--- config.mk ---
export PLATFORM = asap7
export DESIGN_NAME = pulse_profile_gen
export DESIGN_NICKNAME = d
export VERILOG_FILES = /design/src/rtl/pulse_profile_gen.sv
export SDC_FILE = /design/constraint.sdc
export NUM_CORES = 1
export LEC_CHECK = 0
export BUFFER_PORTS_ARGS = -buffer_cell BUFx2_ASAP7_75t_R
export CORE_AREA = 1 1 37.4 37.6
export CORNER = BC
export CTS_CLUSTER_SIZE = 40
export DETAILED_ROUTE_END_ITERATION = 10
export DIE_AREA = 0 0 38.4 38.6
export HOLD_SLACK_MARGIN = 15.0
export SLEW_MARGIN = 20
export SYNTH_ARGS = -nofsm -noshare
export SYNTH_HDL_FRONTEND = slang
export SYNTH_SLANG_ARGS = --single-unit
--- constraint.sdc ---
# times in ps, capacitances in fF
create_clock -name clk -period 560 [get_ports clk]
set_clock_uncertainty 15 [all_clocks]
set_input_delay 28 -clock clk [delete_from_list [all_inputs] [get_ports clk]]
set_output_delay 28 -clock clk [all_outputs]
set_load 0.5 [all_outputs]
--- src/rtl/pulse_profile_gen.sv ---
// Step pulse generator: three preset half-period dividers or a table-driven multi-segment profile, plus a free-running 1 Hz strobe.
// Define PROFILE_LOOP_EN to make the profile wrap to segment 0 forever instead of finishing in DONE.
module pulse_profile_gen #(
  parameter int unsigned CLK_HZ      = 100000000,
  parameter int unsigned DIV_W       = 32,
  parameter int unsigned DUR_W       = 8,
  parameter int unsigned SEG_AW      = 4,
  parameter int unsigned CNT_W       = 16,
  parameter int unsigned PRESET0_DIV = 1562500,
  parameter int unsigned PRESET1_DIV = 781250,
  parameter int unsigned PRESET2_DIV = 390625
) (
  input  logic              clk,
  input  logic              rst,
  input  logic              start,
  input  logic              stop,
  input  logic [1:0]        mode,
  input  logic [SEG_AW:0]   prof_len,
  input  logic              seg_we,
  input  logic [SEG_AW-1:0] seg_addr,
  input  logic [DIV_W-1:0]  seg_div,
  input  logic [DUR_W-1:0]  seg_dur,
  output logic              pulse,
  output logic              tick_1hz,
  output logic              busy,
  output logic              done,
  output logic [SEG_AW-1:0] cur_seg,
  output logic [CNT_W-1:0]  pulse_cnt
);

  localparam int unsigned DEPTH = 2 ** SEG_AW;
  localparam int unsigned PRE_W = (CLK_HZ > 1) ? $clog2(CLK_HZ) : 1;
  localparam logic [PRE_W-1:0] PRE_MAX = PRE_W'(CLK_HZ - 1);
  localparam logic [SEG_AW:0]  SEG_ONE = 1;

  typedef enum logic [1:0] {
    IDLE     = 2'd0,
    RUN_FIX  = 2'd1,
    RUN_PROF = 2'd2,
    DONE     = 2'd3
  } state_t;

  state_t            state_q, state_d;
  logic [DIV_W-1:0]  half_q, half_d;
  logic              pulse_q, pulse_d;
  logic [PRE_W-1:0]  pre_q, pre_d;
  logic [DUR_W-1:0]  sec_q, sec_d;
  logic [SEG_AW-1:0] cur_seg_q, cur_seg_d;
  logic [SEG_AW:0]   prof_len_q, prof_len_d;
  logic [DIV_W-1:0]  fix_div_q, fix_div_d;
  logic              done_q, done_d;
  logic [CNT_W-1:0]  pulse_cnt_q, pulse_cnt_d;
  logic [PRE_W-1:0]  tick_cnt_q, tick_cnt_d;
  logic              tick_q, tick_d;

  // Segment table: distributed RAM read asynchronously so a new segment's rate applies on its first cycle.
  logic [DIV_W-1:0] div_mem [DEPTH];
  logic [DUR_W-1:0] dur_mem [DEPTH];
  logic [DIV_W-1:0] rd_div;
  logic [DUR_W-1:0] rd_dur;
  logic             running;

  assign running = (state_q == RUN_FIX) || (state_q == RUN_PROF);
  assign rd_div  = div_mem[cur_seg_q];
  assign rd_dur  = dur_mem[cur_seg_q];

  always_ff @(posedge clk) begin
    if (seg_we && !running) begin
      div_mem[seg_addr] <= seg_div;
      dur_mem[seg_addr] <= seg_dur;
    end
  end

  logic [DIV_W-1:0] act_div;
  logic [DIV_W-1:0] step_half;
  logic             step_pulse;
  logic             seg_expire;
  logic             seg_last;

  always_comb begin
    act_div    = (state_q == RUN_PROF) ? rd_div : fix_div_q;
    step_half  = half_q + DIV_W'(1);
    step_pulse = pulse_q;
    if (act_div == '0) begin
      step_half  = '0;
      step_pulse = 1'b0;
    end else if (half_q == act_div - DIV_W'(1)) begin
      step_half  = '0;
      step_pulse = ~pulse_q;
    end
    // A zero-length segment expires on its first cycle.
    seg_expire = (rd_dur == '0) || ((pre_q == PRE_MAX) && (sec_q == rd_dur - DUR_W'(1)));
    seg_last   = (({1'b0, cur_seg_q} + SEG_ONE) == prof_len_q);
  end

  always_comb begin
    state_d     = state_q;
    half_d      = half_q;
    pulse_d     = pulse_q;
    pre_d       = pre_q;
    sec_d       = sec_q;
    cur_seg_d   = cur_seg_q;
    prof_len_d  = prof_len_q;
    fix_div_d   = fix_div_q;
    done_d      = done_q;
    pulse_cnt_d = pulse_cnt_q;

    case (state_q)
      IDLE, DONE: begin
        half_d  = '0;
        pulse_d = 1'b0;
        pre_d   = '0;
        sec_d   = '0;
        if (start && !stop) begin
          done_d      = 1'b0;
          pulse_cnt_d = '0;
          cur_seg_d   = '0;
          prof_len_d  = prof_len;
          if (mode != 2'd3) begin
            state_d = RUN_FIX;
            case (mode)
              2'd0:    fix_div_d = DIV_W'(PRESET0_DIV);
              2'd1:    fix_div_d = DIV_W'(PRESET1_DIV);
              default: fix_div_d = DIV_W'(PRESET2_DIV);
            endcase
          end else if (prof_len != '0) begin
            state_d = RUN_PROF;
          end else begin
            state_d = DONE;
            done_d  = 1'b1;
          end
        end
      end

      RUN_FIX: begin
        if (stop) begin
          state_d = IDLE;
          half_d  = '0;
          pulse_d = 1'b0;
        end else begin
          half_d  = step_half;
          pulse_d = step_pulse;
        end
      end

      RUN_PROF: begin
        if (stop) begin
          state_d = IDLE;
          half_d  = '0;
          pulse_d = 1'b0;
          pre_d   = '0;
          sec_d   = '0;
        end else if (seg_expire) begin
          half_d  = '0;
          pulse_d = 1'b0;
          pre_d   = '0;
          sec_d   = '0;
          if (seg_last) begin
`ifdef PROFILE_LOOP_EN
            cur_seg_d = '0;
`else
            state_d = DONE;
            done_d  = 1'b1;
`endif
          end else begin
            cur_seg_d = cur_seg_q + SEG_AW'(1);
          end
        end else begin
          half_d  = step_half;
          pulse_d = step_pulse;
          if (pre_q == PRE_MAX) begin
            pre_d = '0;
            sec_d = sec_q + DUR_W'(1);
          end else begin
            pre_d = pre_q + PRE_W'(1);
          end
        end
      end

      default: state_d = IDLE;
    endcase

    if (pulse_d && !pulse_q && (pulse_cnt_q != {CNT_W{1'b1}})) begin
      pulse_cnt_d = pulse_cnt_q + CNT_W'(1);
    end
  end

  // The 1 Hz strobe runs from reset regardless of the FSM.
  always_comb begin
    tick_d     = (tick_cnt_q == PRE_MAX);
    tick_cnt_d = (tick_cnt_q == PRE_MAX) ? '0 : tick_cnt_q + PRE_W'(1);
  end

  always_ff @(posedge clk) begin
    if (rst) begin
      state_q     <= IDLE;
      half_q      <= '0;
      pulse_q     <= 1'b0;
      pre_q       <= '0;
      sec_q       <= '0;
      cur_seg_q   <= '0;
      prof_len_q  <= '0;
      fix_div_q   <= '0;
      done_q      <= 1'b0;
      pulse_cnt_q <= '0;
      tick_cnt_q  <= '0;
      tick_q      <= 1'b0;
    end else begin
      state_q     <= state_d;
      half_q      <= half_d;
      pulse_q     <= pulse_d;
      pre_q       <= pre_d;
      sec_q       <= sec_d;
      cur_seg_q   <= cur_seg_d;
      prof_len_q  <= prof_len_d;
      fix_div_q   <= fix_div_d;
      done_q      <= done_d;
      pulse_cnt_q <= pulse_cnt_d;
      tick_cnt_q  <= tick_cnt_d;
      tick_q      <= tick_d;
    end
  end

  assign pulse     = pulse_q;
  assign tick_1hz  = tick_q;
  assign busy      = running;
  assign done      = done_q;
  assign cur_seg   = cur_seg_q;
  assign pulse_cnt = pulse_cnt_q;

endmodule

; Word-level counts from Yosys, hierarchy flattened
; Memories as Yosys holds them, arrays and structs flattened. A register that Yosys moved wholly into a read port is not among the register bits.
; Cells that the tools add are included.
[word_totals]
reg_bits = 156
in_bits = 56
ramBits = 640
output_inout_bits = 24
wordCells = 122
rom_bits = 0
n_memories = 2
latchBits = 0
[mem_list]
columns = memory, words, word_bits, read_ports, rd_clocked_by_memory_dff, wr, line
row1 = div_mem, 16, 32, 1, 1, 1, 57  ; logic [DIV_W-1:0] div_mem [DEPTH];
row2 = dur_mem, 16, 8, 1, 1, 1, 58  ; logic [DUR_W-1:0] dur_mem [DEPTH];
[op_classes]
addsub = 9
n_mux = 51
order_cmp = 0
shifts = 0
div = 0
n_reduce_logical = 27
mul = 0
eq_ne = 20
n_bitwise = 1
[ops]
columns = op, n
row1 = $mux 32, 6
row2 = $pmux 32 s3, 1
row3 = $mux 27, 3
row4 = $add 27x1->27 const B, 2
row5 = $eq 27x27->1 const B, 2
row6 = $pmux 27 s2, 1
row7 = $mux 16, 3
row8 = $pmux 21 s2, 1
row9 = $add 32x1->32 const B, 1
row10 = $eq 32x32->1, 1
row11 = $logic_not 32->1, 1
row12 = $mux 4, 8
row13 = $sub 32x1->32 const B, 1
row14 = $mux 8, 3
row15 = $add 16x1->16 const B, 1
row16 = $ne 16x16->1 const B, 1
row17 = $pmux 8 s2, 1
row18 = $mux 1, 14
row19 = $ne 2x2->1 const B, 7
row20 = $mux 2, 6
row21 = $reduce_and 5->1, 2
row22 = $add 8x1->8 const B, 1
row23 = $eq 8x8->1, 1
row24 = $logic_not 8->1, 1
row25 = other kinds (23), 39

; Logic depth before layout (Yosys ltp)
; Gate-level depths: netlist of run 1.
[depth]
ltp_word = 13
ltp_mapped = 19
depth_no_buf = 13

; Worst setup path before layout of run 1
; No wires, ideal clock.
[synth_path]
path_type = register -> register
start = register half_q[3]
end = register half_q[31]
path_buffers = 0
synth_period_minus_slack_ps = 501.8
setup_ps = 14.9
setup_slack_ps = 58.2
stages_incl_launch_ff = 14
arrival_time_ps = 471.9
required_ps = 530.1
cell_sequence = DFFHQNx1 OR5x1 OR5x1 OR3x2 OR3x2 OR5x1 OR3x2 OR3x2 OR3x2 OR5x1 OR3x2 OR3x1 XOR2x2 AND2x4
[synth_via]
elab_chain_len = 6
word_cells_on_any_way = 8
cone_classes = add/sub (1) / eq/ne (1) / mux (6)
[synth_lines]
columns = item, line
row1 = from (decl), 44  ; logic [DIV_W-1:0] half_q, half_d;
row2 = from (signal assigned), 210  ; half_q <= half_d;
row3 = $add 32x1->32 or $eq 32x32->1 (tied branches), "82, 87"
row4 = $mux 32 *, 87  ; end else if (half_q == act_div - DIV_W'(1)) begin
row5 = $mux 32 *, 84  ; if (act_div == '0) begin
row6 = $mux 32, 153  ; end else if (seg_expire) begin
row7 = $mux 32, 147  ; if (stop) begin
row8 = $pmux 32 s3 *, 108  ; case (state_q)
; Mark *: on every way between the ends. The rest lies on a longest branch, timed or not.
; A chain may end at the register's enable or synchronous reset.

==> out/qor.csv, run 1 <==
metric,value,unit
run status,finished clean,
Max-Cap Viols,0,
DR iter-0 viols,996,
maximum level of the CTS H-tree,2,
Avg Inst Size Synth,0.128,um^2
YS warnings,1,
initial core utilization,40.6,%
CTS tree,built,
Critical Path RT,610,ps
worst-skew pair later-pin latency,82,ps
Routed WL,12.5,mm
drt drc,0,
I/O pin cnt,80,
Routed WL per cell,2.60,um
Hold WC Path Type,in -> reg,
Post-Syn Area,538,um^2
# diodes,0,
Die ar.,1480,um^2
DRT Pass-1 Iters,6,
crit share post-route,96.9,%
syn_nets,4247,
# fillers,6654,
ANT nets after route,0,
pwr/cell area,17100,nW/um^2
final setup margin,17.4,ps
Peak VDD IR,0.00506,V
Synth async-reset ratio,0,%
CTS root buf,BUFx8,
fin nets,4502,
final worst path period need,543,ps
post-synthesis cell type count,42,
Cell Rows,135,
most frequent cells in the layout,"912 x AO21x1, 773 x DFFHQNx1, 687 x NOR2x1",
DP Wirelength,7.85,mm
kind of critical path,reg -> reg,
DR vias/cell,7.80,
Final Slew Violations,0,
Main synth FF type,DFFHQNx1,
largest net degree at the start of global routing,80,
setup TNS,0,ps
CTS Buffer Depth,3,
CP max FO,33,
"commonest non-fill, non-tap cell in the layout",AO21x1,
Die Span X,38.4,um
crit start category,flip-flop,
final hold vios,0,
final core utilization,44.3,%
fraction of layout cells with a size suffix above 1,29.2,%
largest cells by area after synthesis,"DFFHQNx1 42%, AO21x1 15%, NOR2x1 11%, AND2x2 5.0%, BUFx2 4.3%",
postcts setup bufs,0,
Final setup viols,0,
Clock transition at path regs,20,ps
top cell type's share of synthesized area,42.0,%
register area share after synthesis,42.0,%
worst path arrival time,592,ps
FMAX,1840,MHz
Reg2Reg Setup Slack,17,ps
RSZ-0062 raised after global routing,no,
die height,38.6,um
P_leak,0.371,uW
Worst Max-Slew Pin Slew,183,ps
critical path endpoint category,flip-flop,
register area,226,um^2
Mapped Cells,4191,
global route overflow,0,
global-route wire length before repair,18.7,mm
vias in the first global route,32750,
Via Count,37546,
CTS Buf Count,42,
GP Congestion,0.563,
total track usage,9.84,%
Std-Cell Core Area,1320,um^2
worst slack at placement,22.7,ps
Synth area leader,DFFHQNx1,
relative slew slack,42.9,%
Port Buf Inserts,79,
Syn-to-layout area delta,9.02,%
#FFs+latches synth,775,
# clock sinks,775,
area of the multi-input gates,282,um^2
==> flip-flops by register name, indices dropped and copies added, names as in the netlist, named ones only <==
name / flops
fix_div_q: 7
pre_q: 27
pulse: 1
pulse_cnt: 16
state_q: 2
prof_len_q: 5
div_mem: 512
dur_mem: 128
tick_cnt_q: 27
cur_seg: 4
sec_q: 8
half_q: 32
tick_1hz: 1
done: 1
==> cells by family after synthesis <==
family	Yosys count	synth area share (%)
AND/OR/NAND/NOR	1540	25.7
adder cells (fa/ha/maj)	2	0.0488
AO/OA/AOI/OAI	1319	24.5
buffers and inverters	485	5.67
XOR/XNOR	70	2.09
flip-flops	775	42.0
==> cell type report <==
type	count	share of cell area, %
timing repair buffer	530	7.32
inverter	166	1.24
tap	338	1.68
sequential	775	38.5
clock inverter	11	0.296
multi-input combinational	2931	48.0
clock buffer	64	2.92
==> what timing repair did <==
action	in CTS	in global routing
endpoints found under the hold margin	681	0
hold buffers	350	0
resized for setup	0	1
endpoints found under the setup margin	0	8
==> report_power, final <==
part	total (uW)	switching [uW]	internal [uW]
sequential	4490	678	3810
clock	1650	775	875
combinational	3920	1550	2370
total	10100	3000	7060
==> per-stage QoR <==
stage          hold WS [ps]  total power [uW]  area [um^2]  std cells
3_3_place_gp           25.8              8320          542       4390
6_report               20.7             10100          587       4815
4_1_cts                15.0             10100          587       4815
2_1_floorplan          16.6              7990          538       4191
5_1_grt                18.1             10400          587       4815
3_5_place_dp           26.1              8320          542       4390
==> synth_stat cells, types with 6 or more instances <==
master / count
OR5x1: 17
OA211x2: 153
OA31x2: 7
OR2x2: 36
AO22x1: 14
OR4x1: 29
AO221x1: 29
OR3x1: 89
XNOR2x2: 34
OAI21x1: 52
BUFx2: 317
NOR3x1: 9
AOI211x1: 9
DFFHQNx1: 775
AOI21x1: 20
AND3x1: 123
OA21x2: 63
OR3x2: 6
OA22x2: 11
XOR2x2: 36
NAND2x1: 180
NAND3x1: 18
AO21x1: 912
AND2x2: 307
INVx1: 166
AOI22x1: 6
AND4x1: 30
AO222x2: 28
NOR2x1: 687
==> worst max-delay path, cell delays in order (launching register included) <==
cell,delay [ps]
DFFHQNx3,65
INVx3,27
BUFx6f,32
AO21x1,21
AO222x2,31
OA22x2,22
AND4x1,24
NAND3x1,38
NOR3x1,44
NAND2x1,23
XOR2x2,24
OR5x1,33
OR5x2,57
OR4x1,35
AOI21x1,9
==> worst paths after layout <==
kind | startpoint | end | cells past startpoint
worst max-delay path | flip-flop | pulse | 14
worst min-delay path | seg_div[8] | div_mem[9][8] | 7
worst max register to register | flip-flop | pulse | 14
worst min register to register | tick_cnt_q[16] | tick_cnt_q[16] | 2
==> routing by layer <==
layer | track usage (%) | wire [um] | share of wire [%]
M4 | 1.77 | 970 | 7.7
M6 | 0 | 0 | 0
M2 | 25.7 | 5580 | 45
M5 | 1.23 | 197 | 1.6
M3 | 19.3 | 5770 | 46
M7 | 0 | 0 | 0
(Power assumes the default switching activity.)
==> run 2, diff against run 1 <==
--- a/config.mk
+++ b/config.mk
@@ -12,6 +12,7 @@
 export DETAILED_ROUTE_END_ITERATION = 10
 export DIE_AREA = 0 0 38.4 38.6
 export HOLD_SLACK_MARGIN = 15.0
+export PLACE_DENSITY = 0.68
 export SLEW_MARGIN = 20
 export SYNTH_ARGS = -nofsm -noshare
 export SYNTH_HDL_FRONTEND = slang
==> constraint.sdc (replaced) <==
# times in ps, capacitances in fF
create_clock -name clk -period 560 [get_ports clk]
set_clock_uncertainty 15 [all_clocks]
set_input_delay 56 -clock clk [delete_from_list [all_inputs] [get_ports clk]]
set_output_delay 56 -clock clk [all_outputs]
set_load 0.5 [all_outputs]
==> run 2 against run 1 <==
Compared with the run above: the flow now finishes with violations (setup timing); wire length shrank 4.3%; global-route usage shrank 0.41 points; core utilization shrank 0.87 points; critical path depth is the same; sequential power is essentially flat; flip-flop and latch count is the same; combinational power is essentially flat; design area shrank 2.0%; total power shrank 0.19%; setup slack lost 24 ps; non-clock buffer count shrank 155; first-iteration DRC count shrank 6.6%; critical path type unchanged; critical endpoint is now pulse_cnt[12].
==> out/qor.csv, run 2 (same netlist as run 1, synthesis figures left out) <==
metric,value,unit,change
final setup margin,-6.60,ps,was 17.4 ps
setup TNS,-79.6,ps,was 0 ps
dpl cells,4384,,"was 4,390"
relative slew slack,27.3,%,was 42.9%
fraction of layout cells with a size suffix above 1,26.8,%,was 29.2%
final hold vios,0,,unchanged
non-filler cells in the finished layout,4663,,"was 4,815"
Max-Cap Viols,0,,unchanged
die height,38.6,um,unchanged
Port Buf Inserts,79,,unchanged
worst path arrival time,623,ps,was 592 ps
CTS root buf,BUFx8,,unchanged
RSZ-0062 raised after global routing,no,,unchanged
Top Registers,"div_mem (512), dur_mem (128), half_q (32)",,unchanged
Critical Path RT,616,ps,was 610 ps
fin nets,4347,,"was 4,502"
Via Count,36674,,"was 37,546"
final worst path period need,567,ps,was 543 ps
Clock transition at path regs,17,ps,was 20 ps
Die ar.,1480,um^2,unchanged
Std-Cell Core Area,1320,um^2,unchanged
DP Wirelength,7.54,mm,was 7.85 mm
CTS Buffer Depth,3,,unchanged
Die Span X,38.4,um,unchanged
largest net degree at the start of global routing,98,,was 80
CTS Buf Count,42,,unchanged
internal power,7020,uW,was 7060 uW
total track usage,9.43,%,was 9.84%
most frequent cells in the layout,"912 x AO21x1, 773 x DFFHQNx1, 687 x NOR2x1",,unchanged
kind of critical path,reg -> reg,,unchanged
Largest register FFs,512,,unchanged
Worst Max-Slew Pin Slew,233,ps,was 183 ps
Cell Rows,135,,unchanged
Syn-to-layout area delta,6.87,%,was 9.02%
global-route wire length before repair,18.0,mm,was 18.7 mm
Hold WC Path Type,in -> reg,,unchanged
worst-skew pair later-pin latency,82,ps,about the same
Net Sw Frac,30.0,%,was 29.9%
Comb power frac,38.8,%,was 38.9%
run status,finished with violations,,was finished clean
"commonest non-fill, non-tap cell in the layout",AO21x1,,unchanged
DR vias/cell,7.86,,was 7.80
critical path endpoint category,flip-flop,,unchanged
CTS tree,built,,unchanged
maximum level of the CTS H-tree,2,,unchanged
Final setup viols,16,,was 0
final hold slack,21.6,ps,was 20.7 ps
# clock sinks,775,,unchanged
DRT Pass-1 Iters,4,,was 6
ANT nets after route,0,,unchanged
global route overflow,0,,unchanged
failing checks,setup timing,,
crit share post-route,101,%,was 96.9%
I/O pin cnt,80,,unchanged
postcts setup bufs,0,,unchanged
drt drc,0,,unchanged
crit start category,flip-flop,,unchanged
# diodes,0,,unchanged
FMAX,1760,MHz,was 1840 MHz
P_leak,0.363,uW,was 0.371 uW
Flop pwr share,44.7,%,was 44.6%
Routed WL,12.0,mm,was 12.5 mm
clock power share,16.4,%,about the same
vias in the first global route,32532,,"was 32,750"
GP Congestion,0.567,,was 0.563
Switch Pwr,3020,uW,was 3000 uW
DR iter-0 viols,930,,was 996
Peak VDD IR,0.00449,V,was 0.00506 V
pwr/cell area,17500,nW/um^2,"was 17,100 nW/um^2"
Routed WL per cell,2.57,um,was 2.60 um
initial core utilization,40.6,%,unchanged
final core utilization,43.4,%,was 44.3%
Final Slew Violations,0,,unchanged
CP max FO,97,,was 33
Biggest register,div_mem,,unchanged
run 2: per-stage QoR:
stage / total power, uW / instance area [um^2] / setup slack, ps
6_report: 10000 / 575 / -6.60
3_3_place_gp: 8320 / 542 / 44.3
3_5_place_dp: 8330 / 542 / 40.5
5_1_grt: 10300 / 575 / 1.21
2_1_floorplan: 7990 / 538 / 58.2
4_1_cts: 10000 / 575 / 42.0
run 2: worst paths after layout:
kind / startpoint / endpoint / depth (start not counted) / slack, ps
max: flip-flop / pulse_cnt[12] / 14 / -7
min: seg_div[0] / div_mem[12][0] / 4 / 22
max reg2reg: flip-flop / pulse_cnt[12] / 14 / -7
min reg2reg: tick_cnt_q[16] / tick_cnt_q[16] / 2 / 31
run 2: final cells by class:
class                   count  area, um^2
multi-input cells        2931         282
clock buffers              67        17.1
repair buffers            375        31.3
flip-flops and latches    775         226
well taps                 338        9.86
inverters                 166        7.29
clock inverters            11        1.82
fillers                  6336         749
run 2: critical path: stages (launching register included):
cell and delay, ps:
DFFHQNx3 61, BUFx6f 22, BUFx24 26, OA211x2 58, OR3x1 21, AO22x1 32, NOR2x1 11, AND5x1 39
AND3x1 21, AND4x1 28, AND3x1 23, AOI221x1 13, OR3x1 51, OA211x2 37, OA21x2 17
run 2: power by group through the flow:
stage / logic [uW] / registers, uW / clock network, uW
finish: 3900 / 4490 / 1650
floorplan: 3480 / 4500 / 0
global route: 4060 / 4540 / 1710
global placement: 3750 / 4570 / 0
CTS: 3880 / 4500 / 1660
detailed placement: 3770 / 4560 / 0
run 2: routing by layer:
layer	vias up	routed length [um]	global-route usage [%]
M4	129	1140	1.76
M3	1896	5560	18.6
M7	-	0	0
M5	0	187	1.34
M6	0	0	0
M1	14440	-	-
M2	20209	5100	24.2
run 2: repair_timing:
item / 4_1_cts / 5_1_grt
endpoints found under the hold margin: 660 / 0
endpoints found under the setup margin: 0 / 41
gates resized for setup: 0 / 1
hold buffers: 201 / 0
==> run 3, diff against run 2 <==
--- a/config.mk
+++ b/config.mk
@@ -6,13 +6,15 @@
 export NUM_CORES = 1
 export LEC_CHECK = 0
 export BUFFER_PORTS_ARGS = -buffer_cell BUFx2_ASAP7_75t_R
+export CELL_PAD_IN_SITES_DETAIL_PLACEMENT = 0
+export CELL_PAD_IN_SITES_GLOBAL_PLACEMENT = 1
 export CORE_AREA = 1 1 37.4 37.6
 export CORNER = BC
 export CTS_CLUSTER_SIZE = 40
 export DETAILED_ROUTE_END_ITERATION = 10
 export DIE_AREA = 0 0 38.4 38.6
 export HOLD_SLACK_MARGIN = 15.0
-export PLACE_DENSITY = 0.68
+export PLACE_DENSITY = 0.79
 export SLEW_MARGIN = 20
 export SYNTH_ARGS = -nofsm -noshare
 export SYNTH_HDL_FRONTEND = slang
==> run 3 against run 2 <==
Compared with the run above: the run now ends clean; final cell count decreased by 0.15%; total power down 0.22%; critical path depth is 1 higher; first-iteration DRC count grew 6.7%; via count decreased by 0.49%; setup slack better by 27 ps; non-clock buffer count decreased by 3; sequential share of layout area barely moved; flip-flop and latch count unchanged; combinational power is essentially flat; sequential power hardly changed.
==> out/qor.csv, run 3 (same netlist as run 1, synthesis figures left out) <==
metric,value,unit,change
run status,finished clean,,was finished with violations
Clock transition at path regs,17,ps,about the same
fraction of layout cells with a size suffix above 1,26.6,%,was 26.8%
Syn-to-layout area delta,6.83,%,was 6.87%
vias in the first global route,31834,,"was 32,532"
relative slew slack,46.3,%,was 27.3%
Peak VDD IR,0.00577,V,was 0.00449 V
critical path's top delay family,simple AND/OR/NAND/NOR gates,,unchanged
Port Buf Inserts,79,,unchanged
Die ar.,1480,um^2,unchanged
kind of critical path,reg -> reg,,unchanged
Worst Max-Slew Pin Slew,172,ps,was 233 ps
worst path arrival time,594,ps,was 623 ps
FMAX,1850,MHz,was 1760 MHz
# fillers,6460,,"was 6,336"
Std-Cell Core Area,1320,um^2,unchanged
Cell Rows,135,,unchanged
GP Congestion,0.563,,was 0.567
ANT nets after route,0,,unchanged
Critical Path RT,615,ps,was 616 ps
P_leak,0.363,uW,about the same
DR vias/cell,7.84,,was 7.86
# diodes,0,,unchanged
CTS tree,built,,unchanged
Hold WC Path Type,in -> reg,,unchanged
largest net degree at the start of global routing,144,,was 98
CTS root buf,BUFx8,,unchanged
Routed WL per cell,2.58,um,was 2.57 um
die height,38.6,um,unchanged
final worst path period need,539,ps,was 567 ps
CTS Buf Count,42,,unchanged
I/O pin cnt,80,,unchanged
Final Slew Violations,0,,unchanged
DR iter-0 viols,992,,was 930
DRT Pass-1 Iters,4,,unchanged
# clock sinks,775,,unchanged
Biggest register,div_mem,,unchanged
global route overflow,0,,unchanged
Max-Cap Viols,0,,unchanged
total track usage,9.47,%,was 9.43%
RSZ-0062 raised after global routing,no,,unchanged
CP bufs+invs,2,,unchanged
CP max FO,41,,was 97
crit start category,flip-flop,,unchanged
Largest register FFs,512,,unchanged
final hold vios,0,,unchanged
critical path endpoint category,flip-flop,,unchanged
"commonest non-fill, non-tap cell in the layout",AO21x1,,unchanged
Via Count,36495,,"was 36,674"
non-filler cells in the finished layout,4656,,"was 4,663"
most frequent cells in the layout,"912 x AO21x1, 773 x DFFHQNx1, 687 x NOR2x1",,unchanged
Die Span X,38.4,um,unchanged
crit-path cells,BUFx6f > BUFx3 > AND2x2 > AO21x1 > AO22x1 > OR3x1 > OA21x2 > AOI22x1 > NOR3x1 > NAND2x1 > XOR2x2 > OR5x1 > OR5x1 > OA211x2 > OA21x2,,was BUFx6f > BUFx24 > OA211x2 > OR3x1 > AO22x1 > NOR2x1 > AND5x1 > AND3x1 > AND4x1 > AND3x1 > AOI221x1 > OR3x1 > OA211x2 > OA21x2
maximum level of the CTS H-tree,2,,unchanged
dpl cells,4380,,"was 4,384"
Post-CTS Resized,0,,unchanged
setup TNS,0,ps,was -79.6 ps
Top Registers,"div_mem (512), dur_mem (128), half_q (32)",,unchanged
initial core utilization,40.6,%,unchanged
crit share post-route,96.3,%,was 101%
worst-skew pair later-pin latency,82,ps,about the same
DP Wirelength,7.50,mm,was 7.54 mm
global-route wire length before repair,18.0,mm,about the same
slowest cell on the critical path,OR5x1,,was DFFHQNx3
Final setup viols,0,,was 16
CTS Buffer Depth,3,,unchanged
Routed WL,12.0,mm,about the same
crit-path max cell delay,64,ps,was 61 ps
fin nets,4344,,"was 4,347"
pwr/cell area,17400,nW/um^2,"was 17,500 nW/um^2"
drt drc,0,,unchanged
[run 3: layout make-up]
type | count | area, um^2 | area share, %
multi-input combinational | 2931 | 282 | 49.0
sequential | 775 | 226 | 39.3
timing repair buffer | 372 | 31.2 | 5.43
clock buffer | 63 | 17.0 | 2.95
tap | 338 | 9.86 | 1.71
inverter | 166 | 7.29 | 1.27
clock inverter | 11 | 1.87 | 0.325
[run 3: repair_timing]
action                                 in CTS  in global routing
setup buffers                               0                  0
endpoints found under the hold margin     660                  0
hold buffers                              201                  0
[run 3: path summary, 6_finish.rpt]
| kind | from | endpoint | slack (ps) | cells after the start |
|---|---|---|---|---|
| worst max-delay path | flip-flop | pulse_cnt[4] | 21 | 15 |
| worst min-delay path | seg_div[23] | div_mem[2][23] | 23 | 4 |
| worst max register to register | flip-flop | pulse_cnt[4] | 21 | 15 |
| worst min register to register | tick_cnt_q[3] | tick_cnt_q[3] | 30 | 2 |
[run 3: per-stage QoR]
stage | hold WS [ps] | total power (uW) | area [um^2] | util [%] | setup slack [ps]
5_1_grt | 17.3 | 10300 | 575 | 43.4 | 10.7
2_1_floorplan | 24.1 | 7990 | 538 | - | 58.2
3_3_place_gp | 25.8 | 8300 | 541 | 40.9 | 39.8
3_5_place_dp | 26.3 | 8320 | 541 | 40.9 | 37.6
4_1_cts | 15.3 | 10000 | 575 | 43.4 | 28.5
6_report | 22.7 | 10000 | 575 | 43.4 | 20.9
[run 3: power breakdown]
| group | leakage (uW) | switching (uW) | internal (uW) | total (uW) |
|---|---|---|---|---|
| Sequential | 0.119 | 677 | 3810 | 4490 |
| Combinational | 0.226 | 1530 | 2350 | 3880 |
| Clock | 0.0179 | 777 | 874 | 1650 |
[run 3: tightest hold or removal path, stage by stage]
cell and delay, ps:
BUFx2 12, BUFx2 13, BUFx2 25, AO21x1 21
[run 3: routing by layer]
metal | vias to the layer above | wire (um) | GRT usage [%]
M7 | - | 0 | 0
M6 | 0 | 0 | 0
M5 | 2 | 163 | 1.07
M4 | 116 | 1030 | 2.07
M3 | 1579 | 5630 | 18.6
M2 | 20368 | 5190 | 24.4
M1 | 14430 | - | -
